<file path="src/rtl/pipeline_hazard_ctrl_pkg.sv">
// pipe_ctrl_pkg: shared encodings for the pipeline hazard controller.
//   fwd_sel_e    - forward select: register file / writeback / memory stage
//   state_e      - hazard FSM states
//   DRAIN_CYCLES - cycles spent draining before entering HALTED
//   sat_inc      - 16-bit saturating increment for the perf counters
package pipe_ctrl_pkg;

  typedef enum logic [1:0] {
    FWD_RF  = 2'b00,
    FWD_WB  = 2'b01,
    FWD_MEM = 2'b10
  } fwd_sel_e;

  typedef enum logic [1:0] {
    ST_RUN      = 2'b00,
    ST_MEM_WAIT = 2'b01,
    ST_DRAIN    = 2'b10,
    ST_HALTED   = 2'b11
  } state_e;

  localparam int unsigned DRAIN_CYCLES = 3;
  localparam logic [1:0]  DRAIN_INIT   = 2'(DRAIN_CYCLES);

  function automatic logic [15:0] sat_inc(input logic [15:0] v, input logic en);
    return (en && (v != '1)) ? v + 16'd1 : v;
  endfunction

endpackage

</file>
<file path="src/rtl/fwd_select.sv">
// fwd_select: picks the operand source for one execute-stage register.
//   src        - register index read in execute
//   en         - qualifier; when low the select is always the register file
//   rd_m/wb_m  - memory-stage destination and write-enable
//   rd_w/wb_w  - writeback-stage destination and write-enable
//   sel        - FWD_MEM if memory stage matches, else FWD_WB, else FWD_RF
module fwd_select
  import pipe_ctrl_pkg::*;
(
  input  logic [3:0] src,
  input  logic       en,
  input  logic [3:0] rd_m,
  input  logic       wb_m,
  input  logic [3:0] rd_w,
  input  logic       wb_w,
  output logic [1:0] sel
);

  always_comb begin
    sel = FWD_RF;
    if (en) begin
      if (wb_m && (rd_m == src))      sel = FWD_MEM;
      else if (wb_w && (rd_w == src)) sel = FWD_WB;
    end
  end

endmodule

</file>
<file path="src/rtl/pipeline_hazard_ctrl.sv">
// pipeline_hazard_ctrl: forwarding, stall/flush control and halt sequencing
// for a 5-stage pipeline.
//   clk, rst (sync, active-high)
//   decode : rs1_D, rs2_D, use1_D, use2_D
//   execute: rs1_E, rs2_E, rd_E, wb_E, ld_E, st_E, branch_taken_E
//   memory : rd_M, wb_M, mem_busy
//   wback  : rd_W, wb_W
//   control: halt_req, resume
//   outputs: fwd_a_E/fwd_b_E/fwd_st_E forward selects; stall_F/D/E/M,
//            bubble_E, flush_D, halted; stall_cnt/flush_cnt perf counters
module pipeline_hazard_ctrl
  import pipe_ctrl_pkg::*;
(
  input  logic        clk,
  input  logic        rst,
  input  logic [3:0]  rs1_D,
  input  logic [3:0]  rs2_D,
  input  logic        use1_D,
  input  logic        use2_D,
  input  logic [3:0]  rs1_E,
  input  logic [3:0]  rs2_E,
  input  logic [3:0]  rd_E,
  input  logic        wb_E,
  input  logic        ld_E,
  input  logic        st_E,
  input  logic        branch_taken_E,
  input  logic [3:0]  rd_M,
  input  logic        wb_M,
  input  logic        mem_busy,
  input  logic [3:0]  rd_W,
  input  logic        wb_W,
  input  logic        halt_req,
  input  logic        resume,
  output logic [1:0]  fwd_a_E,
  output logic [1:0]  fwd_b_E,
  output logic [1:0]  fwd_st_E,
  output logic        stall_F,
  output logic        stall_D,
  output logic        stall_E,
  output logic        stall_M,
  output logic        bubble_E,
  output logic        flush_D,
  output logic        halted,
  output logic [15:0] stall_cnt,
  output logic [15:0] flush_cnt
);

  state_e      state_q, state_d;
  logic [1:0]  drain_q, drain_d;
  logic [15:0] stall_cnt_q, stall_cnt_d;
  logic [15:0] flush_cnt_q, flush_cnt_d;
  logic        load_use;
  logic        br_flush;

  fwd_select u_fwd_a (
    .src(rs1_E), .en(1'b1), .rd_m(rd_M), .wb_m(wb_M), .rd_w(rd_W), .wb_w(wb_W), .sel(fwd_a_E)
  );
  fwd_select u_fwd_b (
    .src(rs2_E), .en(1'b1), .rd_m(rd_M), .wb_m(wb_M), .rd_w(rd_W), .wb_w(wb_W), .sel(fwd_b_E)
  );
  fwd_select u_fwd_st (
    .src(rd_E), .en(st_E), .rd_m(rd_M), .wb_m(wb_M), .rd_w(rd_W), .wb_w(wb_W), .sel(fwd_st_E)
  );

  always_comb begin
    load_use = ld_E && wb_E &&
               ((use1_D && (rd_E == rs1_D)) || (use2_D && (rd_E == rs2_D)));

    state_d  = state_q;
    drain_d  = drain_q;
    stall_F  = 1'b0;
    stall_D  = 1'b0;
    stall_E  = 1'b0;
    stall_M  = 1'b0;
    bubble_E = 1'b0;
    flush_D  = 1'b0;
    halted   = 1'b0;
    br_flush = 1'b0;

    case (state_q)
      // MEM_WAIT shares RUN's logic: the cycle mem_busy drops already behaves
      // as RUN, so the stall lasts exactly as long as mem_busy. halt_req is
      // only honoured from RUN proper.
      ST_RUN, ST_MEM_WAIT: begin
        if (mem_busy) begin
          {stall_F, stall_D, stall_E, stall_M} = '1;
          state_d = ST_MEM_WAIT;
        end else begin
          state_d = ST_RUN;
          if ((state_q == ST_RUN) && halt_req) begin
            state_d = ST_DRAIN;
            drain_d = DRAIN_INIT;
          end
          if (branch_taken_E) begin
            flush_D  = 1'b1;
            bubble_E = 1'b1;
            br_flush = 1'b1;
          end else if (load_use) begin
            stall_F  = 1'b1;
            stall_D  = 1'b1;
            bubble_E = 1'b1;
          end
        end
      end
      ST_DRAIN: begin
        stall_F = 1'b1;
        flush_D = 1'b1;
        if (mem_busy) begin
          {stall_D, stall_E, stall_M} = '1;
        end else if (drain_q <= 2'd1) begin
          drain_d = '0;
          state_d = ST_HALTED;
        end else begin
          drain_d = drain_q - 2'd1;
        end
      end
      ST_HALTED: begin
        halted  = 1'b1;
        stall_F = 1'b1;
        flush_D = 1'b1;
        if (resume) state_d = ST_RUN;
      end
      default: state_d = ST_RUN;
    endcase

    stall_cnt_d = sat_inc(stall_cnt_q, stall_D);
    flush_cnt_d = sat_inc(flush_cnt_q, br_flush);
  end

  always_ff @(posedge clk) begin
    if (rst) begin
      state_q     <= ST_RUN;
      drain_q     <= '0;
      stall_cnt_q <= '0;
      flush_cnt_q <= '0;
    end else begin
      state_q     <= state_d;
      drain_q     <= drain_d;
      stall_cnt_q <= stall_cnt_d;
      flush_cnt_q <= flush_cnt_d;
    end
  end

  assign stall_cnt = stall_cnt_q;
  assign flush_cnt = flush_cnt_q;

endmodule

</file>
<file path="config.mk">
export PLATFORM = asap7
export DESIGN_NAME = pipeline_hazard_ctrl
export DESIGN_NICKNAME = d
export VERILOG_FILES = /design/src/rtl/pipeline_hazard_ctrl_pkg.sv /design/src/rtl/fwd_select.sv /design/src/rtl/pipeline_hazard_ctrl.sv
export SDC_FILE = /design/constraint.sdc
export NUM_CORES = 1
export LEC_CHECK = 0
export BUFFER_PORTS_ARGS = -buffer_cell BUFx2_ASAP7_75t_R
export CORE_UTILIZATION = 58
export CORNER = TC
export CTS_BUF_LIST = BUFx4_ASAP7_75t_R BUFx8_ASAP7_75t_R
export DETAILED_ROUTE_END_ITERATION = 8
export GPL_TIMING_DRIVEN = 0
export PLACE_DENSITY = 0.89
export SYNTH_ARGS = -nofsm -noshare
export SYNTH_HDL_FRONTEND = slang
export SYNTH_SLANG_ARGS = --single-unit
export TNS_END_PERCENT = 30
</file>
<file path="constraint.sdc">
# times in ps, capacitances in fF
create_clock -name clk -period 765 [get_ports clk]
set_clock_uncertainty 20 [all_clocks]
set_input_delay 76.5 -clock clk [delete_from_list [all_inputs] [get_ports clk]]
set_output_delay 76.5 -clock clk [all_outputs]
set_load 1 [all_outputs]
</file>
Word level (Yosys, flattened, before mapping):

Cells that the tools add are included.

* latch bits: 0
* output and inout bits: 45
* memory bits (read-only): 0
* RAM bits: 0
* input bits: 41
* memories kept: 0
* bits in registers: 36
* word-level logic and storage cells: 80

* div/mod/pow operators: 0
* reductions and logical operators: 21
* multiply operators: 0
* shift-type cells: 0
* muxes and demuxes: 33
* bitwise operators: 0
* add/subtract/negate cells: 3
* equal/unequal tests: 18
* $lt $le $gt $ge: 1

Operator list (count)
* $add A16 B1 Y16 const B: 2
* $eq A4 B4 Y1: 8
* $ne A16 B16 Y1 const B: 2
* $mux W2: 13
* $mux W1: 15
* $logic_and A1 B1 Y1: 13
* $ne A2 B2 Y1 const B: 5
* $pmux W1 S2: 3
* $pmux W2 S3: 1
* $eq A2 B2 Y1 const B: 2
* $pmux W2 S2: 1
* $reduce_and A4 Y1: 1
* $reduce_or A2 Y1: 2
* $reduce_and A3 Y1: 1
* $reduce_or A3 Y1: 1
* $eq A2 B1 Y1 const B: 1
* $le A2 B1 Y1 const B: 1
* $logic_not A2 Y1: 1
* $reduce_bool A2 Y1: 1
* $sub A2 B1 Y2 const B: 1
* $logic_or A1 B1 Y1: 1

Logic depth before layout (Yosys ltp):

Gate-level depths: netlist of the first run.

* depth after elaboration: 9
* gate-level depth with buffers: 7
* depth with buffers taken out: 6

Hierarchy:

A second synthesis of the first run with hierarchy kept.

* cells, all modules: 290
* area total of the unflattened synthesis: 35.736 µm²

Modules (own cells, without submodules)
* pipeline_hazard_ctrl: times used 1, seq. area each 10.498 µm², cells each 242, area an instance 30.137 µm²
* fwd_select: times used 3, seq. area each 0.000 µm², cells each 16, area an instance 1.866 µm²

Worst setup path before layout of the first run:

Ideal clock, no wire load.

* path kind: register -> register
* start point: register stall_cnt_q[2] (netlist: stall_cnt[2])
* end point: register stall_cnt_q[11] (netlist: stall_cnt[11])
* stages on the path, launching flop included: 8
* arrival time: 296.2 ps
* slack: 428.7 ps
* buffers on the path: 1
* clock period less this slack: 336.3 ps
* required time: 724.9 ps
* library setup time: 20.1 ps
* cell sequence: DFFHQNx1 OR5x1 OR4x1 OR3x1 OA21x2 BUFx4f NAND2x1 OA211x2

* cells in the longest elaborated chain, start to end: 2
* elaborated cells between the ends (all ways): 3
* classes of those cells: add/sub (1); eq/ne (1); reduce/logical (1)

RTL lines
* start, declared: RTL line pipeline_hazard_ctrl.sv:50 `logic [15:0] stall_cnt_q, stall_cnt_d;`
* start signal, assigned: RTL line pipeline_hazard_ctrl.sv:139 `stall_cnt_q <= stall_cnt_d;`
* parallel branches: the longest is 2 deep, another holds $add A16 B1 Y16

Several ways; the timed one is not identified.
A chain may end at the register's enable or synchronous reset.

Worst setup path in the final report of the first run:

* start point: input port rd_E[1]
* end point: output port stall_D

* cells in the longest elaborated chain, start to end: 8
* elaborated cells between the ends (all ways): 10
* classes of those cells: eq/ne (2); mux (4); reduce/logical (4)

RTL lines
* start, declared: RTL line pipeline_hazard_ctrl.sv:22 `input logic [3:0] rd_E,`
* $eq A4 B4 Y1: RTL line pipeline_hazard_ctrl.sv:67 `((use1_D && (rd_E == rs1_D)) || (use2_D && (rd_E == rs2_D)));`
* $logic_and A1 B1 Y1: RTL line pipeline_hazard_ctrl.sv:67
* $logic_or A1 B1 Y1 *: RTL line pipeline_hazard_ctrl.sv:67
* $logic_and A1 B1 Y1 *: RTL line pipeline_hazard_ctrl.sv:66 `load_use = ld_E && wb_E &&`
* $mux W1 *: RTL line pipeline_hazard_ctrl.sv:98 `end else if (load_use) begin`
* $mux W1 *: RTL line pipeline_hazard_ctrl.sv:94 `if (branch_taken_E) begin`
* $mux W1 *: RTL line pipeline_hazard_ctrl.sv:85 `if (mem_busy) begin`
* $pmux W1 S2 *: RTL line pipeline_hazard_ctrl.sv:80 `case (state_q)`
* end, declared: RTL line pipeline_hazard_ctrl.sv:38 `output logic stall_D,`

Every way passes the cells marked *; elsewhere a longest branch is shown, timed or not.

==> results.yml, run 1 <==
floorplan:
  pin_count: 86
  die_y_um: 9.69
  rows: 28
  initial_core_util_pct: 59.6
  die_area_um2: 93.9
  dieWidth_um: 9.69
  core_um2: 57.6
critical_path:
  slowest_delay_ps: 43
  reg2reg_to: "stall_cnt[11]"
  crit_type: "in -> out"
  critPathMaxFanout: 10
  crit_chain: "BUFx2 > XNOR2x2 > AND5x1 > OA211x2 > NOR2x1 > INVx1 > BUFx2"
  reg2reg_depth: 7
  critPathCaptureType: "output port"
  arrival_ps: 283
  slowest_stage: "AND5x1"
  reg2reg_slack_ps: 414
  crit_path_start_kind: "primary input"
  crit_required_ps: 669
  r2r-start: "stall_cnt[2]"
  worst_path_most_repeated_cell: "BUFx2"
sta:
  setup_slack_ps: 386
  max_freq_ghz: 2.64
  slew_headroom_pct: 75.8
  hold_violations: 0
  finalCritPeriodShare_pct: 49.6
  slew_violations: 0
  tightest_slew_ps: 77.3
  setup_viol: 0
  rsz0062_at_grt: "no"
  period_needed_ps: 379
  tns_ps: 0
synth:
  async_reset_ff_share_pct: 0
  ys.flop_type: "DFFHQNx1"
  syn_area_per_cell_um2: 0.121
  syn-cell-area_um2: 34.3
  ys_types: 28
  ys_seq_elements: 36
  yosys-top-cells-count: "INVx1, DFFHQNx1, XNOR2x2"
  yosysTopAreaCell: "DFFHQNx1"
  synth.net_count: 324
  ys_warn_count: 1
  seq_area_frac_synth_pct: 30.6
  synthMostInstantiatedCell: "INVx1"
  synth_top_area_share_pct: 30.6
  ys_top_cells_by_area: "DFFHQNx1, XNOR2x2, INVx1"
  synth_cells: 283
global_routing:
  grt_max_degree: 11
  grt_usage_pct: 9.67
  grt_overflow: 0
  grt_pass1_vias: 2787
  grt_pass1_wl_mm: 1.16
worst_hold_path:
  hold_path.class: "in -> reg"
  hold_start: "rst"
  min_path_cells: 2
  whs_endpoint: "stall_cnt[15]"
cts:
  cts_max_level: 2
  ctsResizeCount: 0
  cts_hold_buffers: 0
  root_buffer: "BUFx4"
  clock_path_buffers: 2
  cts_tree: "done"
  cts_buffers: 5
  insertion_delay_ps: 55
  postCtsSetupRepairBufs: 0
  cts.sinks: 36
  clk_pin_slew_worst_paths_ps: 22
placed_design:
  place_ws_ps: 386
  io_buffers: 84
  gp_congestion: 0.553
  dp_hpwl_um: 592
pwr:
  p_per_area_nw_per_um2: 2700
  power.static_leakage_nw: 38.2
  ir_drop_mv: 0.788
final_layout:
  syn_to_final_growth_pct: 24.6
  diodes: 0
  drive_above_1_share_pct: 44.7
  fin_nets: 415
detailed_routing:
  routed_wl_um: 709
  vias: 2794
  drc: 0
  final_antenna_net_count: 0
  firstDrtPassIters: 4
  via_per_inst: 6.50
  avgRoutedWirePerCell_um: 1.65
  drt-initial-drc-count: 32
outcome:
  status: "complete, no violations"
job:
  drv_cap: 0
## final cells by class
type	instances	area (um^2)
Timing Repair Buffer	84	6.12
Clock inverter	1	0.0583
Fill cell	317	14.8
Tap cell	56	1.63
Clock buffer	6	0.612
Inverter	53	2.32
Multi-Input combinational cell	186	20.8
Sequential cell	36	10.5
Buffer	8	0.700
## where the power goes
part / leakage (nW) / internal (mW) / switching (mW) / total (mW)
Combinational: 29.5 / 0.0142 / 0.0110 / 0.0253
Sequential: 7.92 / 0.0567 / 0.00110 / 0.0578
Clock: 0.767 / 0.0145 / 0.0179 / 0.0324
Total: 38.2 / 0.0854 / 0.0300 / 0.115
## state kept, by name (all words and copies together), names as in the netlist
register and flops:
flush_cnt 16, stall_cnt 16, drain_q 2, state_q 2
## through the flow
| stage | instances | power [mW] | util (%) | cell area (um^2) | hold WS (ps) |
|---|---|---|---|---|---|
| after floorplan | 283 | 0.0769 | - | 34.3 | 34.3 |
| after global placement | 423 | 0.0851 | 73.0 | 42.0 | 35.5 |
| after detailed placement | 423 | 0.0854 | 73.0 | 42.0 | 37.4 |
| after CTS | 430 | 0.116 | 74.2 | 42.7 | 22.9 |
| after global routing | 430 | 0.119 | 74.2 | 42.7 | 22.9 |
| final | 430 | 0.115 | 74.2 | 42.7 | 23.1 |
## placed cells by master, fill, tap and decap left out, types with 10 or more instances in the layout
cell type / netlist / final
NOR2x1: 13 / 13
OR3x1: 12 / 12
XNOR2x2: 23 / 23
AND2x2: 12 / 12
INVx1: 53 / 53
AO21x1: 19 / 19
AND3x1: 21 / 21
OR4x1: 11 / 11
NAND2x1: 10 / 10
BUFx2: 6 / 90
DFFHQNx1: 36 / 36
## worst max-delay path, delay by kind of cell
kind                      cells  cell delay, ps
and+or+nand+nor               2              78
buffers and inverters         3              62
AOI/OAI and AO/OA             1              32
xor gates and xnor gates      1              31
## cells by family after synthesis
logic type,synth area share (%)
and+or+nand+nor,27.8
buffers and inverters,8.80
AOI/OAI and AO/OA,18.2
DFF,30.6
xor gates and xnor gates,14.5
## layer usage
metal  part of all wire [%]  global-route usage [%]  routed length, um
M3                       47                    19.8                335
M2                       35                    18.4                249
M5                      5.5                    3.80                 39
M4                       12                    5.14                 85
M6                        0                       0                  0
M7                        0                       0                  0
## how the worst max path moves through the flow
stage / start / end / slack [ps]
after floorplan: stall_cnt[2] / stall_cnt[11] / 429
after global placement: rd_E[1] / stall_D / 387
after detailed placement: rd_E[1] / stall_D / 386
after CTS: rd_E[1] / stall_D / 386
after global routing: state_q[1] / stall_D / 379
final: rd_E[1] / stall_D / 386
(Power assumes the default switching activity.)
==> inputs of run 2 (changes only) <==
- ABC_AREA: not set -> 1
- CORE_UTILIZATION: 58 -> 56
- PLACE_DENSITY: 0.89 -> 0.84
- clock period: 765 -> 390 ps (I/O delays scaled with it)
==> results.yml, run 2 <==
outcome:
  status: "complete, no violations"
sta:
  slew_headroom_pct: 78.4
  setup_slack_ps: 19.6
  hold_violations: 0
  max_freq_ghz: 2.70
  rsz0062_at_grt: "no"
  finalCritPeriodShare_pct: 95.0
  tightest_slew_ps: 69.1
  period_needed_ps: 370
  whs_ps: 7.04
  setup_viol: 0
  tns_ps: 0
  slew_violations: 0
pwr:
  pwr-share-comb_pct: 25.0
  ir_drop_mv: 1.49
  p_int_mw: 0.168
  p_total_mw: 0.239
  switchingPower_mw: 0.0708
  p_per_area_nw_per_um2: 4570
  p_sw_share_pct: 29.6
  power.static_leakage_nw: 47.1
  seq_power_share_pct: 47.2
  p_clk_share_pct: 27.8
synth:
  seq_area_frac_synth_pct: 24.3
  yosysTopAreaCell: "DFFHQNx1"
  synth_cells: 343
  syn_area_per_cell_um2: 0.126
  ys_top_cells_by_area: "DFFHQNx1, XOR2x2, AOI21x1"
  synth_top_area_share_pct: 24.3
  ys_seq_elements: 36
  ys.flop_type: "DFFHQNx1"
  yosys-top-cells-count: "INVx1, DFFHQNx1, XOR2x2"
  ys_types: 31
  ys_warn_count: 1
  syn-cell-area_um2: 43.1
  synthMostInstantiatedCell: "INVx1"
  async_reset_ff_share_pct: 0
  synth.net_count: 384
placed_design:
  place_ws_ps: 3.10
  io_buffers: 84
  dp_hpwl_um: 660
  placed_area_um2: 51.1
  dp.cells: 491
  gp_congestion: 0.561
final_layout:
  ff_latch_area_um2: 10.5
  final_area_um2: 52.2
  multi_input_area_um2: 29.1
  drive_above_1_share_pct: 46.2
  final_util_pct: 69.1
  fin_nets: 479
  nFillCells: 411
  layout_common_cells: "BUFx2, INVx1, XOR2x2, DFFHQNx1, AOI21x1"
  final_cell_count_no_fill: 503
  diodes: 0
  layout_commonest_cell: "BUFx2"
  syn_to_final_growth_pct: 21.1
detailed_routing:
  final_antenna_net_count: 0
  drc: 0
  routed_wl_um: 779
  drt-initial-drc-count: 32
  firstDrtPassIters: 3
  via_per_inst: 6.02
  vias: 3030
  avgRoutedWirePerCell_um: 1.55
worst_hold_path:
  min_path_cells: 3
  hold_start: "mem_busy"
  whs_endpoint: "state_q[0]"
  hold_path.class: "in -> reg"
cts:
  clock_path_buffers: 2
  insertion_delay_ps: 56
  clk_pin_slew_worst_paths_ps: 24
  cts.sinks: 36
  cts_tree: "done"
  root_buffer: "BUFx4"
  cts_hold_buffers: 0
  cts_buffers: 5
  cts_max_level: 2
floorplan:
  die_y_um: 10.8
  dieWidth_um: 10.8
  die_area_um2: 116
  rows: 32
  core_um2: 75.6
  initial_core_util_pct: 57.1
  pin_count: 86
critical_path:
  reg2reg_depth: 11
  crit_required_ps: 412
  crit_type: "reg -> reg"
  crit_path_start_kind: "flop"
  critPathCaptureType: "flop"
  critPathMaxFanout: 10
  arrival_ps: 393
  r2r-start: "stall_cnt[1]"
  reg2reg_to: "stall_cnt[12]"
  reg2reg_slack_ps: 20
job:
  drv_cap: 0
global_routing:
  grt_max_degree: 13
  grt_pass1_vias: 3002
  grt_usage_pct: 8.63
  grt_overflow: 0
  grt_pass1_wl_mm: 1.29
run 2: critical path, stage by stage, from the launching register on:
cell      delay (ps)
DFFHQNx1          71
NOR2x2            26
NAND2x2           25
NOR2x2            23
NAND3x2           24
NOR3x2            25
NAND2x2           23
NOR2x2            27
NOR2x2            32
BUFx12f           31
NAND2x2           10
AOI21x1           12
run 2: metal layers:
layer  vias to the layer above  GRT usage (%)  wire length, um
M7                           -              0                0
M6                           0              0                0
M5                           0           2.22               24
M4                          29           6.52              115
M3                         160           16.9              361
M2                        1570           16.8              278
M1                        1271              -                -
run 2: kinds of logic after synthesis:
family | count (synthesis) | synth area share, %
and+or+nand+nor | 111 | 27.1
AOI/OAI and AO/OA | 83 | 21.4
buffers and inverters | 62 | 8.18
xor gates and xnor gates | 51 | 19.0
DFF | 36 | 24.3
run 2: power by group through the flow:
stage / Sequential (mW) / Combinational (mW) / Clock [mW]
floorplan: 0.117 / 0.0420 / 0
global placement: 0.118 / 0.0577 / 0
detailed placement: 0.118 / 0.0584 / 0
CTS: 0.113 / 0.0586 / 0.0665
global route: 0.113 / 0.0622 / 0.0701
finish: 0.113 / 0.0597 / 0.0664
run 2: how the worst max path moves through the flow:
stage	from	end	slack, ps	depth (start not counted)
after global placement	stall_cnt[0]	stall_cnt[0]	10	11
after floorplan	stall_cnt[0]	stall_cnt[0]	29	11
after detailed placement	stall_cnt[0]	stall_cnt[0]	3	11
final	stall_cnt[1]	stall_cnt[12]	20	11
after CTS	state_q[1]	stall_D	3	7
after global routing	stall_cnt[1]	stall_cnt[12]	2	11
run 2: timing repair:
item	4_1_cts	5_1_grt
setup buffers	0	4
gates resized for setup	0	1
endpoints found under the setup margin	0	11
run 2: layout make-up:
type                    count  share of cell area, %
repair buffers             88                   12.4
plain buffers              12                   2.21
flip-flops and latches     36                   20.1
clock buffers               5                  0.977
inverters                  50                   4.55
multi-input cells         245                   55.8
well taps                  64                   3.57
clock inverters             3                  0.419
==> inputs of run 3 (changes only) <==
- CELL_PAD_IN_SITES_DETAIL_PLACEMENT: not set -> 1
- CELL_PAD_IN_SITES_GLOBAL_PLACEMENT: not set -> 2
- CORE_UTILIZATION: 56 -> 35
==> results.yml, run 3 (same netlist as run 2, synthesis figures left out) <==
pwr:
  seq_power_share_pct: 45.0
  p_total_mw: 0.251
  p_sw_share_pct: 27.1
  pwr-share-comb_pct: 24.2
  p_clk_share_pct: 30.8
  switchingPower_mw: 0.0681
  power.static_leakage_nw: 47.7
  p_per_area_nw_per_um2: 4720
  p_int_mw: 0.183
  ir_drop_mv: 3.06
final_layout:
  diodes: 0
  nFillCells: 818
  drive_above_1_share_pct: 46.6
  multi_input_area_um2: 29.1
  layout_commonest_cell: "BUFx2"
  ff_latch_area_um2: 10.5
  layout_common_cells: "BUFx2, INVx1, XOR2x2, DFFHQNx1, AOI21x1"
  final_area_um2: 53.2
  final_util_pct: 44.5
  final_cell_count_no_fill: 522
  syn_to_final_growth_pct: 23.3
  fin_nets: 483
placed_design:
  dp_hpwl_um: 745
  io_buffers: 84
  placed_area_um2: 51.6
  place_ws_ps: 2.08
  gp_congestion: 0.530
  dp.cells: 507
detailed_routing:
  m3_length_um: 409
  via_per_inst: 5.76
  final_antenna_net_count: 0
  wl_m4_um: 106
  wl_m2_um: 343
  routed_wl_um: 886
  drt-initial-drc-count: 27
  firstDrtPassIters: 3
  vias: 3008
  avgRoutedWirePerCell_um: 1.70
  drc: 0
floorplan:
  core_um2: 120
  dieWidth_um: 13.1
  die_y_um: 13.1
  initial_core_util_pct: 36.1
  pin_count: 86
  die_area_um2: 172
  rows: 40
critical_path:
  cp_top_family: "simple AND/OR/NAND/NOR gates"
  critPathBufInv: 1
  crit_type: "reg -> reg"
  crit_path_start_kind: "flop"
  crit_chain: "NOR2x2 > NAND2x2 > NOR2x2 > NAND3x2 > NOR3x2 > NAND2x2 > NOR2x2 > BUFx2 > OAI21x1 > AOI21x1"
  crit_required_ps: 419
  worst_path_most_repeated_cell: "NOR2x2"
  arrival_ps: 395
  critPathCaptureType: "flop"
  slowest_stage: "DFFHQNx2"
  slowest_delay_ps: 73
  critPathMaxFanout: 10
outcome:
  status: "complete, no violations"
sta:
  hold_violations: 0
  tightest_slew_ps: 78.8
  slew_violations: 0
  tns_ps: 0
  max_freq_ghz: 2.73
  finalCritPeriodShare_pct: 93.9
  slew_headroom_pct: 75.4
  whs_ps: 7.21
  period_needed_ps: 366
  setup_slack_ps: 23.6
  rsz0062_at_grt: "no"
  setup_viol: 0
cts:
  clock_path_buffers: 2
  insertion_delay_ps: 56
  cts_buffers: 5
  clk_pin_slew_worst_paths_ps: 22
  cts_max_level: 2
  cts.sinks: 36
  cts_hold_buffers: 0
  cts_tree: "done"
  root_buffer: "BUFx4"
global_routing:
  grt_pass1_vias: 3189
  grt_usage_pct: 6.72
  grt_pass1_wl_mm: 1.48
  grt_max_degree: 11
  grt_overflow: 0
job:
  drv_cap: 0
worst_hold_path:
  hold_path.class: "in -> reg"
==> run 3: cell count changes in the layout (fill, tap and decap cells not counted), sizes merged <==
cell  previous run  this run
BUF            105       111
INV             53        50
==> run 3: final timing paths <==
check                                    from       endpoint  slack, ps  cells after the start
worst max-delay path             stall_cnt[0]  stall_cnt[14]         24                     10
worst min-delay path                      rst   stall_cnt[4]          7                      3
worst max register to register   stall_cnt[0]  stall_cnt[14]         24                     10
worst min register to register  flush_cnt[11]  flush_cnt[11]         33                      1
==> run 3: final cells by class <==
| cell class | count | area share, % |
|---|---|---|
| Multi-Input combinational cell | 245 | 54.8 |
| Buffer | 12 | 2.17 |
| Sequential cell | 36 | 19.8 |
| Tap cell | 80 | 4.39 |
| Timing Repair Buffer | 92 | 12.8 |
| Inverter | 50 | 4.47 |
| Clock buffer | 7 | 1.62 |
==> run 3: worst register-to-register path, stage by stage (launching register included) <==
cell	delay (ps)
DFFHQNx2	73
NOR2x2	27
NAND2x2	25
NOR2x2	23
NAND3x2	24
NOR3x2	26
NAND2x2	23
NOR2x2	27
BUFx2	50
OAI21x1	27
AOI21x1	14
==> run 3: power by group through the flow <==
stage / sequential (mW) / clock, mW / combinational [mW]
5_1_grt: 0.113 / 0.0825 / 0.0640
3_5_place_dp: 0.118 / 0 / 0.0590
2_1_floorplan: 0.117 / 0 / 0.0420
6_report: 0.113 / 0.0773 / 0.0607
3_3_place_gp: 0.118 / 0 / 0.0584
4_1_cts: 0.113 / 0.0793 / 0.0591
==> run 3: per-layer routing <==
layer  vias to the layer above  GRT usage (%)  share of wire [%]
M1                        1278              -                  -
M2                        1583           13.6                 39
M4                          28           4.19                 12
M7                           -              0                  0
M3                         119           13.3                 46
M5                           0           1.86                3.0
M6                           0              0                  0
==> run 3: what timing repair did <==
action,4_1_cts,5_1_grt
setup buffers,0,8
endpoints found under the setup margin,0,11
gates resized for setup,0,1
hold endpoints to repair,0,0
